<file path="src/rtl/vme_bus_arb_if.sv">
// Bundle for the two-requester VME arbiter: requester A/B ports and the single slave-side port.
// The master modport is the arbiter's view; the slave modport is the surrounding system's view.
interface vme_bus_arb_if;
    logic [17:0] a_Addr;
    logic [17:0] b_Addr;
    logic [31:0] a_WrData;
    logic [31:0] b_WrData;
    logic        a_RdMem;
    logic        a_WrMem;
    logic        b_RdMem;
    logic        b_WrMem;
    logic [31:0] a_RdData;
    logic [31:0] b_RdData;
    logic        a_RdDone;
    logic        a_WrDone;
    logic        a_RdError;
    logic        a_WrError;
    logic        b_RdDone;
    logic        b_WrDone;
    logic        b_RdError;
    logic        b_WrError;
    logic [17:0] VMEAddr;
    logic [31:0] VMEWrData;
    logic        VMERdMem;
    logic        VMEWrMem;
    logic [31:0] VMERdData;
    logic        VMERdDone;
    logic        VMEWrDone;
    logic        VMERdError;
    logic        VMEWrError;
    logic [1:0]  gnt;

    modport master (
        input  a_Addr, b_Addr, a_WrData, b_WrData, a_RdMem, a_WrMem, b_RdMem, b_WrMem,
        output a_RdData, b_RdData, a_RdDone, a_WrDone, a_RdError, a_WrError,
        output b_RdDone, b_WrDone, b_RdError, b_WrError,
        output VMEAddr, VMEWrData, VMERdMem, VMEWrMem, gnt,
        input  VMERdData, VMERdDone, VMEWrDone, VMERdError, VMEWrError
    );

    modport slave (
        output a_Addr, b_Addr, a_WrData, b_WrData, a_RdMem, a_WrMem, b_RdMem, b_WrMem,
        input  a_RdData, b_RdData, a_RdDone, a_WrDone, a_RdError, a_WrError,
        input  b_RdDone, b_WrDone, b_RdError, b_WrError,
        input  VMEAddr, VMEWrData, VMERdMem, VMEWrMem, gnt,
        output VMERdData, VMERdDone, VMEWrDone, VMERdError, VMEWrError
    );
endinterface

</file>
<file path="src/rtl/vme_bus_arb.sv">
// Round-robin arbiter giving requesters A and B one-at-a-time access to a single VME slave.
// Define VME_BUS_ARB_TIMEOUT_EN to add a slave-response timeout of TIMEOUT_CYCLES WAIT cycles.
module vme_bus_arb #(
    parameter int unsigned TIMEOUT_CYCLES = 255
) (
    input logic           Clk,
    input logic           rst_n,
    vme_bus_arb_if.master bus
);

    if (TIMEOUT_CYCLES < 1 || TIMEOUT_CYCLES > 65535) begin : g_bad_timeout
        $error("TIMEOUT_CYCLES out of range 1..65535");
    end

    typedef enum logic [1:0] {StIdle, StIssue, StWait, StResp} state_e;

    state_e      r_state;
    logic [1:0]  r_gnt;
    logic        r_last_b;
    logic        r_op_wr;
    logic [17:0] r_vme_addr;
    logic [31:0] r_vme_wdata;
    logic        r_vme_rd;
    logic        r_vme_wr;
    logic [31:0] r_a_rdata;
    logic [31:0] r_b_rdata;
    logic        r_a_rd_done, r_a_wr_done, r_a_rd_err, r_a_wr_err;
    logic        r_b_rd_done, r_b_wr_done, r_b_rd_err, r_b_wr_err;

    logic w_req_a, w_req_b, w_pick_b, w_pick_wr;
    logic w_rsp_done, w_rsp_err, w_rsp, w_tmo, w_fin, w_fin_err;

    assign w_req_a  = bus.a_RdMem | bus.a_WrMem;
    assign w_req_b  = bus.b_RdMem | bus.b_WrMem;
    // B wins only when A is idle or A was the last owner.
    assign w_pick_b  = w_req_b & (~w_req_a | ~r_last_b);
    assign w_pick_wr = w_pick_b ? bus.b_WrMem : bus.a_WrMem;

    assign w_rsp_done = r_op_wr ? bus.VMEWrDone  : bus.VMERdDone;
    assign w_rsp_err  = r_op_wr ? bus.VMEWrError : bus.VMERdError;
    assign w_rsp      = w_rsp_done | w_rsp_err;

`ifdef VME_BUS_ARB_TIMEOUT_EN
    logic [15:0] r_tmo_cnt;

    always_ff @(posedge Clk or negedge rst_n) begin
        if (!rst_n) begin
            r_tmo_cnt <= '0;
        end else if (r_state == StIssue) begin
            r_tmo_cnt <= '0;
        end else if (r_state == StWait) begin
            r_tmo_cnt <= r_tmo_cnt + 16'd1;
        end
    end

    assign w_tmo = (r_state == StWait) && (r_tmo_cnt == 16'(TIMEOUT_CYCLES - 1));
`else
    assign w_tmo = 1'b0;
`endif

    // A slave response on the timeout cycle takes precedence over the timeout.
    assign w_fin     = w_rsp | w_tmo;
    assign w_fin_err = w_rsp ? w_rsp_err : 1'b1;

    always_ff @(posedge Clk or negedge rst_n) begin
        if (!rst_n) begin
            r_state     <= StIdle;
            r_gnt       <= 2'b00;
            r_last_b    <= 1'b1;
            r_op_wr     <= 1'b0;
            r_vme_addr  <= '0;
            r_vme_wdata <= '0;
            r_vme_rd    <= 1'b0;
            r_vme_wr    <= 1'b0;
            r_a_rdata   <= '0;
            r_b_rdata   <= '0;
            r_a_rd_done <= 1'b0;
            r_a_wr_done <= 1'b0;
            r_a_rd_err  <= 1'b0;
            r_a_wr_err  <= 1'b0;
            r_b_rd_done <= 1'b0;
            r_b_wr_done <= 1'b0;
            r_b_rd_err  <= 1'b0;
            r_b_wr_err  <= 1'b0;
        end else begin
            r_vme_rd    <= 1'b0;
            r_vme_wr    <= 1'b0;
            r_a_rd_done <= 1'b0;
            r_a_wr_done <= 1'b0;
            r_a_rd_err  <= 1'b0;
            r_a_wr_err  <= 1'b0;
            r_b_rd_done <= 1'b0;
            r_b_wr_done <= 1'b0;
            r_b_rd_err  <= 1'b0;
            r_b_wr_err  <= 1'b0;
            unique case (r_state)
                StIdle: begin
                    if (w_req_a || w_req_b) begin
                        r_gnt       <= w_pick_b ? 2'b10 : 2'b01;
                        r_last_b    <= w_pick_b;
                        r_op_wr     <= w_pick_wr;
                        r_vme_addr  <= w_pick_b ? bus.b_Addr : bus.a_Addr;
                        r_vme_wdata <= w_pick_b ? bus.b_WrData : bus.a_WrData;
                        r_vme_rd    <= ~w_pick_wr;
                        r_vme_wr    <= w_pick_wr;
                        r_state     <= StIssue;
                    end
                end
                StIssue, StWait: begin
                    if (w_fin) begin
                        r_state     <= StResp;
                        r_a_rd_done <= r_gnt[0] & ~r_op_wr & ~w_fin_err;
                        r_a_rd_err  <= r_gnt[0] & ~r_op_wr &  w_fin_err;
                        r_a_wr_done <= r_gnt[0] &  r_op_wr & ~w_fin_err;
                        r_a_wr_err  <= r_gnt[0] &  r_op_wr &  w_fin_err;
                        r_b_rd_done <= r_gnt[1] & ~r_op_wr & ~w_fin_err;
                        r_b_rd_err  <= r_gnt[1] & ~r_op_wr &  w_fin_err;
                        r_b_wr_done <= r_gnt[1] &  r_op_wr & ~w_fin_err;
                        r_b_wr_err  <= r_gnt[1] &  r_op_wr &  w_fin_err;
                        if (w_rsp && !r_op_wr) begin
                            if (r_gnt[1]) begin
                                r_b_rdata <= bus.VMERdData;
                            end else begin
                                r_a_rdata <= bus.VMERdData;
                            end
                        end
                    end else begin
                        r_state <= StWait;
                    end
                end
                StResp: begin
                    r_state <= StIdle;
                    r_gnt   <= 2'b00;
                end
                default: r_state <= StIdle;
            endcase
        end
    end

    assign bus.gnt       = r_gnt;
    assign bus.VMEAddr   = r_vme_addr;
    assign bus.VMEWrData = r_vme_wdata;
    assign bus.VMERdMem  = r_vme_rd;
    assign bus.VMEWrMem  = r_vme_wr;
    assign bus.a_RdData  = r_a_rdata;
    assign bus.b_RdData  = r_b_rdata;
    assign bus.a_RdDone  = r_a_rd_done;
    assign bus.a_WrDone  = r_a_wr_done;
    assign bus.a_RdError = r_a_rd_err;
    assign bus.a_WrError = r_a_wr_err;
    assign bus.b_RdDone  = r_b_rd_done;
    assign bus.b_WrDone  = r_b_wr_done;
    assign bus.b_RdError = r_b_rd_err;
    assign bus.b_WrError = r_b_wr_err;

endmodule

</file>
<file path="src/flat_wrapper.sv">
// flat-port wrapper written by rule: the top's interface ports become plain ports
module vme_bus_arb_flat 
#(
    parameter int unsigned TIMEOUT_CYCLES = 255
)
  (Clk, rst_n, bus_a_Addr, bus_b_Addr, bus_a_WrData, bus_b_WrData, bus_a_RdMem, bus_a_WrMem, bus_b_RdMem, bus_b_WrMem, bus_a_RdData, bus_b_RdData, bus_a_RdDone, bus_a_WrDone, bus_a_RdError, bus_a_WrError, bus_b_RdDone, bus_b_WrDone, bus_b_RdError, bus_b_WrError, bus_VMEAddr, bus_VMEWrData, bus_VMERdMem, bus_VMEWrMem, bus_gnt, bus_VMERdData, bus_VMERdDone, bus_VMEWrDone, bus_VMERdError, bus_VMEWrError);
  vme_bus_arb_if bus_i ();
  input logic Clk;
  input logic rst_n;
  input wire logic [$bits(bus_i.a_Addr)-1:0] bus_a_Addr;
  input wire logic [$bits(bus_i.b_Addr)-1:0] bus_b_Addr;
  input wire logic [$bits(bus_i.a_WrData)-1:0] bus_a_WrData;
  input wire logic [$bits(bus_i.b_WrData)-1:0] bus_b_WrData;
  input wire logic [$bits(bus_i.a_RdMem)-1:0] bus_a_RdMem;
  input wire logic [$bits(bus_i.a_WrMem)-1:0] bus_a_WrMem;
  input wire logic [$bits(bus_i.b_RdMem)-1:0] bus_b_RdMem;
  input wire logic [$bits(bus_i.b_WrMem)-1:0] bus_b_WrMem;
  output wire logic [$bits(bus_i.a_RdData)-1:0] bus_a_RdData;
  output wire logic [$bits(bus_i.b_RdData)-1:0] bus_b_RdData;
  output wire logic [$bits(bus_i.a_RdDone)-1:0] bus_a_RdDone;
  output wire logic [$bits(bus_i.a_WrDone)-1:0] bus_a_WrDone;
  output wire logic [$bits(bus_i.a_RdError)-1:0] bus_a_RdError;
  output wire logic [$bits(bus_i.a_WrError)-1:0] bus_a_WrError;
  output wire logic [$bits(bus_i.b_RdDone)-1:0] bus_b_RdDone;
  output wire logic [$bits(bus_i.b_WrDone)-1:0] bus_b_WrDone;
  output wire logic [$bits(bus_i.b_RdError)-1:0] bus_b_RdError;
  output wire logic [$bits(bus_i.b_WrError)-1:0] bus_b_WrError;
  output wire logic [$bits(bus_i.VMEAddr)-1:0] bus_VMEAddr;
  output wire logic [$bits(bus_i.VMEWrData)-1:0] bus_VMEWrData;
  output wire logic [$bits(bus_i.VMERdMem)-1:0] bus_VMERdMem;
  output wire logic [$bits(bus_i.VMEWrMem)-1:0] bus_VMEWrMem;
  output wire logic [$bits(bus_i.gnt)-1:0] bus_gnt;
  input wire logic [$bits(bus_i.VMERdData)-1:0] bus_VMERdData;
  input wire logic [$bits(bus_i.VMERdDone)-1:0] bus_VMERdDone;
  input wire logic [$bits(bus_i.VMEWrDone)-1:0] bus_VMEWrDone;
  input wire logic [$bits(bus_i.VMERdError)-1:0] bus_VMERdError;
  input wire logic [$bits(bus_i.VMEWrError)-1:0] bus_VMEWrError;
  assign bus_i.a_Addr = bus_a_Addr;
  assign bus_i.b_Addr = bus_b_Addr;
  assign bus_i.a_WrData = bus_a_WrData;
  assign bus_i.b_WrData = bus_b_WrData;
  assign bus_i.a_RdMem = bus_a_RdMem;
  assign bus_i.a_WrMem = bus_a_WrMem;
  assign bus_i.b_RdMem = bus_b_RdMem;
  assign bus_i.b_WrMem = bus_b_WrMem;
  assign bus_a_RdData = bus_i.a_RdData;
  assign bus_b_RdData = bus_i.b_RdData;
  assign bus_a_RdDone = bus_i.a_RdDone;
  assign bus_a_WrDone = bus_i.a_WrDone;
  assign bus_a_RdError = bus_i.a_RdError;
  assign bus_a_WrError = bus_i.a_WrError;
  assign bus_b_RdDone = bus_i.b_RdDone;
  assign bus_b_WrDone = bus_i.b_WrDone;
  assign bus_b_RdError = bus_i.b_RdError;
  assign bus_b_WrError = bus_i.b_WrError;
  assign bus_VMEAddr = bus_i.VMEAddr;
  assign bus_VMEWrData = bus_i.VMEWrData;
  assign bus_VMERdMem = bus_i.VMERdMem;
  assign bus_VMEWrMem = bus_i.VMEWrMem;
  assign bus_gnt = bus_i.gnt;
  assign bus_i.VMERdData = bus_VMERdData;
  assign bus_i.VMERdDone = bus_VMERdDone;
  assign bus_i.VMEWrDone = bus_VMEWrDone;
  assign bus_i.VMERdError = bus_VMERdError;
  assign bus_i.VMEWrError = bus_VMEWrError;
  vme_bus_arb #(.TIMEOUT_CYCLES(TIMEOUT_CYCLES)) u_core (.Clk(Clk), .rst_n(rst_n), .bus(bus_i));
endmodule
</file>
<file path="config.mk">
export PLATFORM = asap7
export DESIGN_NAME = vme_bus_arb_flat
export DESIGN_NICKNAME = d
export VERILOG_FILES = /design/src/rtl/vme_bus_arb_if.sv /design/src/rtl/vme_bus_arb.sv /design/src/flat_wrapper.sv
export SDC_FILE = /design/constraint.sdc
export NUM_CORES = 1
export LEC_CHECK = 0
export ABC_AREA = 0
export BUFFER_PORTS_ARGS = -buffer_cell BUFx2_ASAP7_75t_R
export CORE_ASPECT_RATIO = 0.8
export CORE_MARGIN = 2.5
export CORE_UTILIZATION = 40
export CORNER = BC
export DETAILED_ROUTE_END_ITERATION = 12
export HOLD_SLACK_MARGIN = 15.0
export PLACE_DENSITY = 0.71
export SYNTH_ARGS = -nofsm -noshare
export SYNTH_HDL_FRONTEND = slang
export SYNTH_SLANG_ARGS = --single-unit
export TNS_END_PERCENT = 100
</file>
<file path="constraint.sdc">
# times in ps, capacitances in fF
create_clock -name Clk -period 160 [get_ports Clk]
set_input_delay 32 -clock Clk [delete_from_list [all_inputs] [get_ports Clk]]
set_output_delay 32 -clock Clk [all_outputs]
set_load 10 [all_outputs]
</file>
==> flow_summary.rst, run 1 <==
.. list-table::
   :header-rows: 1

   * - Metric
     - Value
   * - Outcome
     - finished, violations left
   * - Violated checks
     - negative setup slack
   * - Unrepaired setup endpoints after global routing
     - yes
   * - Synth top area share
     - a little under 60%
   * - Post-route worst setup slack
     - -35.14 ps
   * - ANT nets after route
     - 0
   * - End of the critical path
     - u_core.bus.b_RdData[28]
   * - CTS clock-pin slew for the worst setup and hold paths
     - 13 ps
   * - Worst min-delay path class
     - input pin to flip-flop
   * - Startpoint of the most critical setup path
     - u_core.r_state[0]
   * - Worst-case reg-to-reg path depth
     - 5
   * - Worst hold margin
     - 20.23 ps
   * - Type of the worst setup path
     - flip-flop to flip-flop
   * - R2R Path End
     - u_core.bus.b_RdData[28]
   * - Sequential group share of total power
     - between 20% and 30%
   * - Leakage power figure
     - 97.57 nW
   * - Start point of the worst hold path
     - bus_VMERdData[21]
   * - Fin. max-slew vios
     - 0
   * - Area added between synthesis and finish
     - 107.1%
   * - Number of antenna cells inserted
     - 0
   * - Mean number of vias per cell
     - between 6 and 7
   * - DRC violations left
     - 0
   * - Aggregate routed wire length
     - ~4300 um
   * - Clock sink total
     - 130
   * - Number of synthesized register bits
     - 130
   * - Power per Cell Area
     - approximately 66000 mW/mm2
   * - Number of setup violations in the final report
     - between 200 and 250
   * - M2 wire length
     - about 1100 um
   * - Remaining global-route overflow
     - 0
   * - Global-route total usage across every layer
     - 10.31%
   * - Sequential fraction of the synthesis area
     - 59.34%
   * - Max VDD drop
     - approximately 35000 uV
   * - Vias in the first global route
     - 8229
   * - Core utilization of the finished layout
     - between 80% and 90%
   * - Number of core rows
     - 46
   * - Net Sw Frac
     - roughly 44%
   * - Y dimension of the die
     - around 18 um
   * - Top-level port count
     - 268
   * - CTS tree
     - done
   * - Final hold violations
     - 0
   * - Vias after detailed routing
     - between 10000 and 15000
   * - Instance area at placement
     - 113.3 um2
   * - Synth cell count leaders
     - 132 x INVx1, 130 x DFFASRHQNx1, 50 x AO222x2, 38 x NOR2x1, 38 x OA21x2
   * - Number of distinct library cell variants in the gate-level netlist after synthesis
     - 24
   * - HPWL after DPL
     - between 2000 and 2500 um
   * - Arr. time, crit path
     - 242 ps
   * - Total clock buffers created by CTS
     - 17
   * - Proportion of power drawn by combinational gates
     - 67.2%
   * - Horizontal die dimension
     - roughly 21 um
   * - Initial DRT Pass Iterations
     - 6
   * - Final-stage net count
     - around 1600
   * - CORE AREA
     - 199.2 um2
   * - Effective utilization at floorplan
     - between 40% and 50%
   * - Nature of the critical path endpoint
     - flip-flop
   * - Final cell count without fillers
     - 1583
   * - Cells after Synth
     - between 500 and 600
   * - Crit path launch type
     - flip-flop
   * - Clk Latency, worst-skew pair
     - just over 60 ps
   * - M3 routed WL
     - between 2000 and 2500 um
   * - Main area contributors after synthesis
     - DFFASRHQNx1 59%, AO222x2 11%, INVx1 7.0%
   * - Die area
     - 377.6 um2
   * - Switching Power
     - around 0.005 W
   * - Worst clock skew on the final layout
     - 3.516 ps
   * - WL/cell
     - around 2.7 um
   * - Post-synthesis async set-or-reset flop share
     - 100.0%
   * - Buffer type at the clock tree root
     - BUFx4
   * - Post-route cell area
     - 172.0 um2
   * - Average instance area after synthesis
     - between 0.15 and 0.2 um2
   * - Maximum number of pins on one net before global-route repair
     - 25
   * - Maximum Capacitance Violations
     - 0
   * - Cells after DPL
     - about 1000
   * - Number of violations reported at the end of detailed-routing iteration 0
     - around 300
   * - IO Port Bufs
     - 267
   * - Transition at the pin with the smallest max-transition slack
     - between 70 and 80 ps
   * - Synth warn
     - 1
   * - Fraction of power consumed by the clock network
     - between 10 and 15%
   * - Placer Congestion
     - 0.5589
   * - Share of the cycle needed by the critical path after routing
     - 122.0%
   * - First-pass GRT wire length
     - between 4000 and 5000 um
   * - Cell type with the largest total area after synthesis
     - DFFASRHQNx1
   * - Dominant cell by count in the synthesized netlist
     - INVx1
   * - Min cycle time layout
     - around 200 ps
   * - Fmax achieved
     - a little over 5000 MHz
   * - Predominant post-synthesis flop cell
     - DFFASRHQNx1
   * - Mapped cell area
     - 83.05 um2
   * - Relative slew margins
     - ~76%
   * - M4 WL
     - roughly 800 um
   * - Internal power contribution
     - between 0.006 and 0.007 W
   * - Setup slack of the worst register-to-register path
     - -35 ps
   * - Worst path required time
     - 207 ps
   * - Top fanout value on the critical path
     - 19
   * - Launch instance of the worst register-to-register path
     - u_core.r_state[0]
   * - Max Root-Sink Buffers
     - 2
   * - Level count of the clock H-tree
     - 4
   * - Fraction of final layout cells with drive strength greater than 1
     - roughly 72%
-- registers in the layout, summed over array words and instances (netlist names) --
signal,count
u_core.bus.b_RdDone,1
u_core.bus.a_RdDone,1
u_core.bus.VMEAddr,18
u_core.bus.b_RdError,1
u_core.bus.a_RdError,1
u_core.bus.VMEWrMem,1
u_core.bus.a_WrDone,1
u_core.bus.gnt,2
u_core.bus.b_WrDone,1
u_core.bus.VMERdMem,1
u_core.bus.VMEWrData,32
u_core.bus.a_WrError,1
u_core.bus.a_RdData,32
u_core.r_state,2
u_core.bus.b_WrError,1
u_core.r_last_b,1
u_core.r_op_wr,1
u_core.bus.b_RdData,32
-- critical path, stage by stage, from the launching register on --
cell and delay (ps):
DFFASRHQNx1 50, XNOR2x1 27, OR4x2 45, BUFx6f 24, NAND2x1 13, OA21x2 17
-- cells in the final DEF, fill, tap and decap left out, drive strengths merged --
cell type    n
AOI21        1
AO221        1
NAND2       34
TIEHI      130
BUF        868
AND4         3
NOR2        38
AO222       50
OA21        39
INV        143
CKINVDC      2
XNOR2        1
AND3         6
AO21        37
DFFASRHQN  130
OR3          1
OR5          1
AND2         4
OR2          1
OR4          1
-- worst min-delay path by stage --
stage	endpoint	depth (start not counted)	slack, ps
floorplan	u_core.r_last_b	0	6
global placement	u_core.bus.a_RdData[17]	1	42
detailed placement	u_core.bus.a_RdData[17]	1	42
CTS	u_core.bus.VMEWrData[14]	2	-14
global route	u_core.bus.b_RdData[4]	5	18
finish	u_core.bus.b_RdData[21]	5	20
-- logic make-up (layout without fill, tap and decap cells) --
| group | Yosys count | after routing | share of synthesized area (%) |
|---|---|---|---|
| AO/OA/AOI/OAI | 126 | 128 | 19.80 |
| XOR/XNOR | 1 | 1 | 0.2107 |
| buffers and inverters | 165 | 1013 | 11.11 |
| flip-flops | 130 | 130 | 59.34 |
| other | 1 | 130 | 0.05267 |
| AND/OR/NAND/NOR | 89 | 89 | 9.480 |
-- stage by stage --
stage | setup TNS, ps | worst slack, ps | power (W)
after floorplan | -1191 | -18.32 | 0.006681
after global placement | -1830 | -21.74 | 0.007607
after detailed placement | -1953 | -23.92 | 0.007641
after CTS | -3293 | -26.49 | 0.01065
after global routing | -5125 | -35.94 | 0.01161
final | -4413 | -35.14 | 0.01141
-- power groups by stage --
stage	logic [W]	registers, W	clock network [W]
finish	0.00767	0.00242	0.00133
global route	0.00781	0.00244	0.00136
CTS	0.00700	0.00234	0.00131
detailed placement	0.00519	0.00245	0
global placement	0.00516	0.00245	0
floorplan	0.00428	0.00240	0
-- final cells by class --
type	count	area, um2
repair buffers	848	75.86
clock buffers	20	3.951
tie cells	130	5.686
fillers	560	27.19
inverters	133	6.415
flip-flops and latches	130	49.28
multi-input cells	218	26.55
well taps	92	2.683
clock inverters	12	1.575
-- metal layers --
layer / global-route usage [%] / part of all wire (%) / up-vias
M6: 0 / 0 / 2
M4: 7.097 / 19 / 250
M5: 3.830 / 7.2 / 8
M3: 20.59 / 48 / 1263
M1: - / - / 3482
M7: 0 / 0.14 / -
M2: 19.05 / 26 / 5221
-- what timing repair did --
action	4_1_cts	5_1_grt
resized for setup	421	69
hold buffers	226	190
cloned	15	8
pin swaps	11	37
setup buffers	76	47
endpoints found under the setup margin	244	252
endpoints found under the hold margin	230	52
No activity file was read; power rests on OpenSTA's default activity.
==> run 2, diff against run 1 <==
--- a/config.mk
+++ b/config.mk
@@ -7,13 +7,15 @@
 export LEC_CHECK = 0
 export ABC_AREA = 0
 export BUFFER_PORTS_ARGS = -buffer_cell BUFx2_ASAP7_75t_R
+export CELL_PAD_IN_SITES_DETAIL_PLACEMENT = 0
+export CELL_PAD_IN_SITES_GLOBAL_PLACEMENT = 2
 export CORE_ASPECT_RATIO = 0.8
 export CORE_MARGIN = 2.5
-export CORE_UTILIZATION = 40
+export CORE_UTILIZATION = 29
 export CORNER = BC
 export DETAILED_ROUTE_END_ITERATION = 12
 export HOLD_SLACK_MARGIN = 15.0
-export PLACE_DENSITY = 0.71
+export PLACE_DENSITY_LB_ADDON = 0.1
 export SYNTH_ARGS = -nofsm -noshare
 export SYNTH_HDL_FRONTEND = slang
 export SYNTH_SLANG_ARGS = --single-unit
==> constraint.sdc (replaced) <==
# times in ps, capacitances in fF
create_clock -name Clk -period 160 [get_ports Clk]
set_input_delay 16 -clock Clk [delete_from_list [all_inputs] [get_ports Clk]]
set_output_delay 16 -clock Clk [all_outputs]
set_load 10 [all_outputs]
==> flow_summary.rst, run 2 (same netlist as run 1, synthesis figures left out) <==
.. list-table::
   :header-rows: 1

   * - Metric
     - Value
   * - Global-route total usage across every layer
     - under 10%
   * - Fraction of final layout cells with drive strength greater than 1
     - a little under three quarters
   * - DRC violations left
     - 0
   * - IO Port Bufs
     - between 200 and 300
   * - Number of antenna cells inserted
     - 0
   * - Max Root-Sink Buffers
     - 2
   * - Clk Latency, worst-skew pair
     - just over 60 ps
   * - Cells after DPL
     - 1025
   * - Worst path required time
     - about 210 ps
   * - Mean number of vias per cell
     - around 5.7
   * - Y dimension of the die
     - around 20 um
   * - Placer Congestion
     - between 0.5 and 0.6
   * - Tot Pwr
     - around 0.011 W
   * - Share of the cycle needed by the critical path after routing
     - 121.7%
   * - Power per Cell Area
     - between 60000 and 70000 mW/mm2
   * - Die area
     - between 400 and 500 um2
   * - Most frequent standard cell in the layout excluding fill and tap cells
     - BUFx2
   * - HPWL after DPL
     - 2270 um
   * - Area added between synthesis and finish
     - 105.2%
   * - Total clock buffers created by CTS
     - 17
   * - Violated checks
     - negative hold slack, negative setup slack
   * - Level count of the clock H-tree
     - 4
   * - Nature of the critical path endpoint
     - flip-flop
   * - First-pass GRT wire length
     - approximately 4400 um
   * - Maximum number of pins on one net before global-route repair
     - 48
   * - Type of the worst setup path
     - flip-flop to flip-flop
   * - Min cycle time layout
     - approximately 190 ps
   * - Highest-delay cell along the critical path
     - DFFASRHQNx1
   * - Final hold violations
     - between 40 and 50
   * - Crit path launch type
     - flip-flop
   * - Vias after detailed routing
     - 9441
   * - Effective utilization at floorplan
     - about 30%
   * - CTS tree
     - done
   * - Final-stage net count
     - roughly 1700
   * - Final cell count without fillers
     - about 1600
   * - Vias in the first global route
     - slightly below 8000
   * - Number of setup violations in the final report
     - approximately 120
   * - Worst hold margin
     - -5.048 ps
   * - Number of core rows
     - between 50 and 60
   * - Clock sink total
     - 130
   * - Fin. max-slew vios
     - 0
   * - Maximum Capacitance Violations
     - 0
   * - Horizontal die dimension
     - approximately 24 um
   * - Top-level port count
     - 268
   * - Transition at the pin with the smallest max-transition slack
     - approximately 90 ps
   * - Fmax achieved
     - between 5000 and 6000 MHz
   * - Relative slew margins
     - 71.78%
   * - Delay of the slowest cell on the worst path
     - about 47 ps
   * - Number of violations reported at the end of detailed-routing iteration 0
     - 118
   * - WL/cell
     - around 2.1 um
   * - Outcome
     - finished, violations left
   * - Remaining global-route overflow
     - 0
   * - Max VDD drop
     - between 10000 and 15000 uV
   * - Initial DRT Pass Iterations
     - 4
   * - CORE AREA
     - between 200 and 300 um2
   * - Arr. time, crit path
     - approximately 240 ps
   * - Worst path cell trace
     - XNOR2x1 > OR4x2 > BUFx3 > BUFx6f > NAND2x1 > OA21x2
   * - Top fanout value on the critical path
     - 6
   * - Leakage power figure
     - approximately 93 nW
   * - Worst min-delay path class
     - input pin to flip-flop
   * - Post-route worst setup slack
     - -34.74 ps
   * - CP Buf/Inv Count
     - 2
   * - Commonest non-fill, non-tap cells in the layout
     - 649 x BUFx2, 162 x BUFx3, 130 x INVx1, 130 x DFFASRHQNx1, 130 x TIEHIx1
   * - ANT nets after route
     - 0
   * - Worst clock skew on the final layout
     - roughly 4 ps
   * - Buffer type at the clock tree root
     - BUFx4
   * - Cell class contributing the biggest share of worst-path delay
     - simple AND/OR/NAND/NOR gates
   * - Aggregate routed wire length
     - around 3500 um
   * - Unrepaired setup endpoints after global routing
     - yes
   * - CTS clock-pin slew for the worst setup and hold paths
     - between 10 and 15 ps
-- run 2: through the flow --
stage               setup slack (ps)  TNS, ps  hold slack, ps  utilization (%)  area [um2]
floorplan                     -18.32    -1191          -9.792                -       91.40
global placement              -27.60    -2315           19.54            40.78       114.1
detailed placement            -29.08    -2399           19.04            40.78       114.1
CTS                           -32.47    -2832          -31.43            51.53       144.2
global route                  -39.18    -3376          -8.509            60.89       170.4
finish                        -34.74    -2787          -5.048            60.89       170.4
-- run 2: final timing paths --
kind	slack (ps)	cells after the start	endpoint	start
min in group asynchronous	24	7	u_core.r_op_wr	rst_n
worst max-delay path	-35	6	u_core.bus.b_RdData[29]	u_core.r_state[1]
worst min-delay path	-5	4	u_core.bus.VMEWrData[1]	bus_a_WrData[1]
worst min register to register	47	2	u_core.bus.b_RdData[28]	u_core.bus.b_RdData[28]
max in group asynchronous	70	8	u_core.bus.VMEWrData[22]	rst_n
worst max register to register	-35	6	u_core.bus.b_RdData[29]	u_core.r_state[1]
-- run 2: power breakdown --
group	switching [W]	internal (W)	leakage [nW]
logic	0.00380	0.00320	73.9
clock network	0.000542	0.000728	4.44
registers	0.000280	0.00205	15.0
total	0.00463	0.00597	93.4
-- run 2: worst min-delay path: stages --
cell and delay [ps]:
BUFx2 10, BUFx2 12, BUFx2 12, AO222x2 20
-- run 2: what timing repair did --
item / in CTS / in global routing
endpoints found under the setup margin: 191 / 229
hold endpoints to repair: 256 / 82
gates resized for setup: 143 / 116
pin swaps: 21 / 8
cloned: 14 / 2
setup buffers: 38 / 40
hold buffers: 223 / 276
-- run 2: cell type report --
| class | instances | area [um2] |
|---|---|---|
| clock buffer | 20 | 3.951 |
| clock inverter | 11 | 0.9477 |
| fill | 1439 | 109.5 |
| inverter | 133 | 5.890 |
| multi-input combinational | 218 | 26.90 |
| sequential | 130 | 49.28 |
| tap | 110 | 3.208 |
| tie | 130 | 5.686 |
| timing repair buffer | 894 | 74.53 |
-- run 2: routing by layer --
| metal | vias up | track usage (%) | routed length [um] |
|---|---|---|---|
| M6 | 4 | 0 | 0 |
| M7 | - | 0 | 0 |
| M5 | 4 | 4.201 | 303 |
| M2 | 4955 | 14.04 | 1119 |
| M1 | 3572 | - | - |
| M3 | 696 | 13.63 | 1569 |
| M4 | 210 | 5.248 | 461 |
==> run 3, diff against run 2 <==
--- a/config.mk
+++ b/config.mk
@@ -15,7 +15,7 @@
 export CORNER = BC
 export DETAILED_ROUTE_END_ITERATION = 12
 export HOLD_SLACK_MARGIN = 15.0
-export PLACE_DENSITY_LB_ADDON = 0.1
+export PLACE_DENSITY = 0.78
 export SYNTH_ARGS = -nofsm -noshare
 export SYNTH_HDL_FRONTEND = slang
 export SYNTH_SLANG_ARGS = --single-unit
==> flow_summary.rst, run 3 (same netlist as run 1, synthesis figures left out) <==
.. list-table::
   :header-rows: 1

   * - Metric
     - Value
   * - Number of violations reported at the end of detailed-routing iteration 0
     - 164
   * - Start point of the worst hold path
     - bus_a_WrData[2]
   * - Number of core rows
     - between 50 and 60
   * - Global-route total usage across every layer
     - between 7 and 8%
   * - Nature of the critical path endpoint
     - flip-flop
   * - Unrepaired setup endpoints after global routing
     - yes
   * - Type of the worst setup path
     - flip-flop to flip-flop
   * - Final-stage net count
     - 1666
   * - Mean number of vias per cell
     - 5.929
   * - Clock sink total
     - 130
   * - Fraction of final layout cells with drive strength greater than 1
     - between 70% and 80%
   * - Remaining global-route overflow
     - 0
   * - WL/cell
     - about 2.2 um
   * - Cell class contributing the biggest share of worst-path delay
     - simple AND/OR/NAND/NOR gates
   * - Outcome
     - finished, violations left
   * - Y dimension of the die
     - 20.14 um
   * - Post-route worst setup slack
     - -34.00 ps
   * - Worst clock skew on the final layout
     - 3.999 ps
   * - Number of setup violations in the final report
     - 120
   * - Level count of the clock H-tree
     - 4
   * - Highest-delay cell along the critical path
     - DFFASRHQNx1
   * - Number of antenna cells inserted
     - 0
   * - Launch instance of the worst register-to-register path
     - u_core.r_state[1]
   * - Buffer type at the clock tree root
     - BUFx4
   * - Final hold violations
     - 41
   * - Fin. max-slew vios
     - 0
   * - M4 usage in global routing
     - approximately 6.3%
   * - Maximum number of pins on one net before global-route repair
     - 24
   * - Relative slew margins
     - around two thirds
   * - Maximum Capacitance Violations
     - 0
   * - Worst path required time
     - a little over 200 ps
   * - Number of fillers in the final layout
     - roughly 1300
   * - CORE AREA
     - roughly 280 um2
   * - Fmax achieved
     - between 5000 and 6000 MHz
   * - Most frequent standard cell in the layout excluding fill and tap cells
     - BUFx2
   * - Max Root-Sink Buffers
     - 2
   * - Number of cells on the worst hold path
     - 4
   * - Highest-utilization routing layer at the global route stage
     - M2
   * - R2R Path End
     - u_core.bus.b_RdData[4]
   * - Transition at the pin with the smallest max-transition slack
     - between 100 and 150 ps
   * - Worst min-delay path class
     - input pin to flip-flop
   * - Die area
     - slightly below 500 um2
   * - Post-route cell area
     - between 150 and 200 um2
   * - Effective utilization at floorplan
     - between 20% and 30%
   * - GR M2 Demand/Resource
     - roughly 15%
   * - Min cycle time layout
     - 194.0 ps
   * - Top-level port count
     - 268
   * - Initial DRT Pass Iterations
     - 4
   * - Horizontal die dimension
     - around 24 um
   * - Share of the cycle needed by the critical path after routing
     - 121.2%
   * - Instance area at placement
     - between 100 and 150 um2
   * - First-pass GRT wire length
     - 4325 um
   * - Sink of the worst hold path
     - u_core.bus.VMEWrData[2]
   * - IO Port Bufs
     - approximately 270
   * - Leakage power figure
     - between 90 and 100 nW
   * - CP Buf/Inv Count
     - 1
   * - ANT nets after route
     - 0
   * - Vias after detailed routing
     - around 10000
   * - CTS clock-pin slew for the worst setup and hold paths
     - approximately 15 ps
   * - Worst path cell trace
     - XNOR2x1 > OR4x2 > BUFx12f > NAND2x1 > OA21x2
   * - CTS tree
     - done
   * - HPWL after DPL
     - about 2200 um
   * - Setup slack of the worst register-to-register path
     - -34 ps
   * - DRC violations left
     - 0
   * - Worst hold margin
     - -5.061 ps
   * - Worst-case reg-to-reg path depth
     - 5
   * - Crit path launch type
     - flip-flop
   * - Placer Congestion
     - 0.5566
   * - Delay of the slowest cell on the worst path
     - between 40 and 50 ps
   * - Arr. time, crit path
     - between 200 and 250 ps
   * - Clk Latency, worst-skew pair
     - just over 60 ps
   * - Area added between synthesis and finish
     - 105.2%
   * - Max VDD drop
     - roughly 16000 uV
   * - M3 demand-to-capacity share in global routing
     - 12.43%
   * - Top fanout value on the critical path
     - 23
   * - Power per Cell Area
     - ~63000 mW/mm2
   * - Total clock buffers created by CTS
     - 17
   * - Commonest non-fill, non-tap cells in the layout
     - 655 x BUFx2, 168 x BUFx3, 131 x INVx1
   * - Aggregate routed wire length
     - around 3700 um
   * - Vias in the first global route
     - roughly 7400
   * - Violated checks
     - negative hold slack, negative setup slack
run 3: area by class of cell:
cell class / count / area, um2 / share of cell area [%]
inverter: 133 / 5.861 / 3.439
tap: 110 / 3.208 / 1.882
tie: 130 / 5.686 / 3.336
multi-input combinational: 217 / 26.97 / 15.83
clock inverter: 12 / 1.560 / 0.9154
timing repair buffer: 895 / 73.95 / 43.39
sequential: 130 / 49.28 / 28.92
clock buffer: 20 / 3.907 / 2.293
run 3: worst max-delay path by stage:
stage	cells past startpoint	startpoint	endpoint	slack, ps
CTS	5	u_core.r_state[0]	u_core.bus.b_RdData[3]	-28
finish	5	u_core.r_state[1]	u_core.bus.b_RdData[4]	-34
floorplan	6	u_core.r_state[1]	u_core.bus.b_RdData[0]	-18
global placement	5	u_core.r_state[1]	u_core.bus.b_RdData[27]	-26
global route	5	u_core.r_state[1]	u_core.bus.b_RdData[1]	-39
detailed placement	5	u_core.r_state[1]	u_core.bus.b_RdData[27]	-28
run 3: through the flow:
stage | worst slack [ps] | util (%) | power (W) | std cells | TNS [ps]
after floorplan | -18.32 | - | 0.006681 | 641 | -1191
after global placement | -25.91 | 40.77 | 0.007672 | 1026 | -1901
after detailed placement | -27.80 | 40.77 | 0.007685 | 1026 | -1999
after CTS | -28.21 | 50.89 | 0.009743 | 1328 | -2767
after global routing | -39.43 | 60.90 | 0.01092 | 1647 | -3227
final | -34.00 | 60.90 | 0.01065 | 1647 | -2611
run 3: report_power, final:
group | switching, W | leakage, nW | internal (W)
clock | 0.000573 | 4.60 | 0.000732
sequential | 0.000300 | 15.0 | 0.00205
combinational | 0.00383 | 73.3 | 0.00317
run 3: routing by layer:
| layer | vias to the layer above | routed length, um |
|---|---|---|
| M2 | 5123 | 1177 |
| M7 | - | 0 |
| M3 | 889 | 1647 |
| M4 | 174 | 615 |
| M1 | 3571 | - |
| M6 | 4 | 0 |
| M5 | 4 | 222 |
run 3: timing repair:
action	4_1_cts	5_1_grt
setup buffers	33	39
gates cloned	14	6
gates resized for setup	105	147
hold buffers	223	277
setup endpoints to repair	186	233
pin swaps	39	18
hold endpoints to repair	256	79
run 3: tightest hold or removal path, cell delays in order:
cell	delay [ps]
BUFx2	10
BUFx2	12
BUFx2	12
AO222x2	19
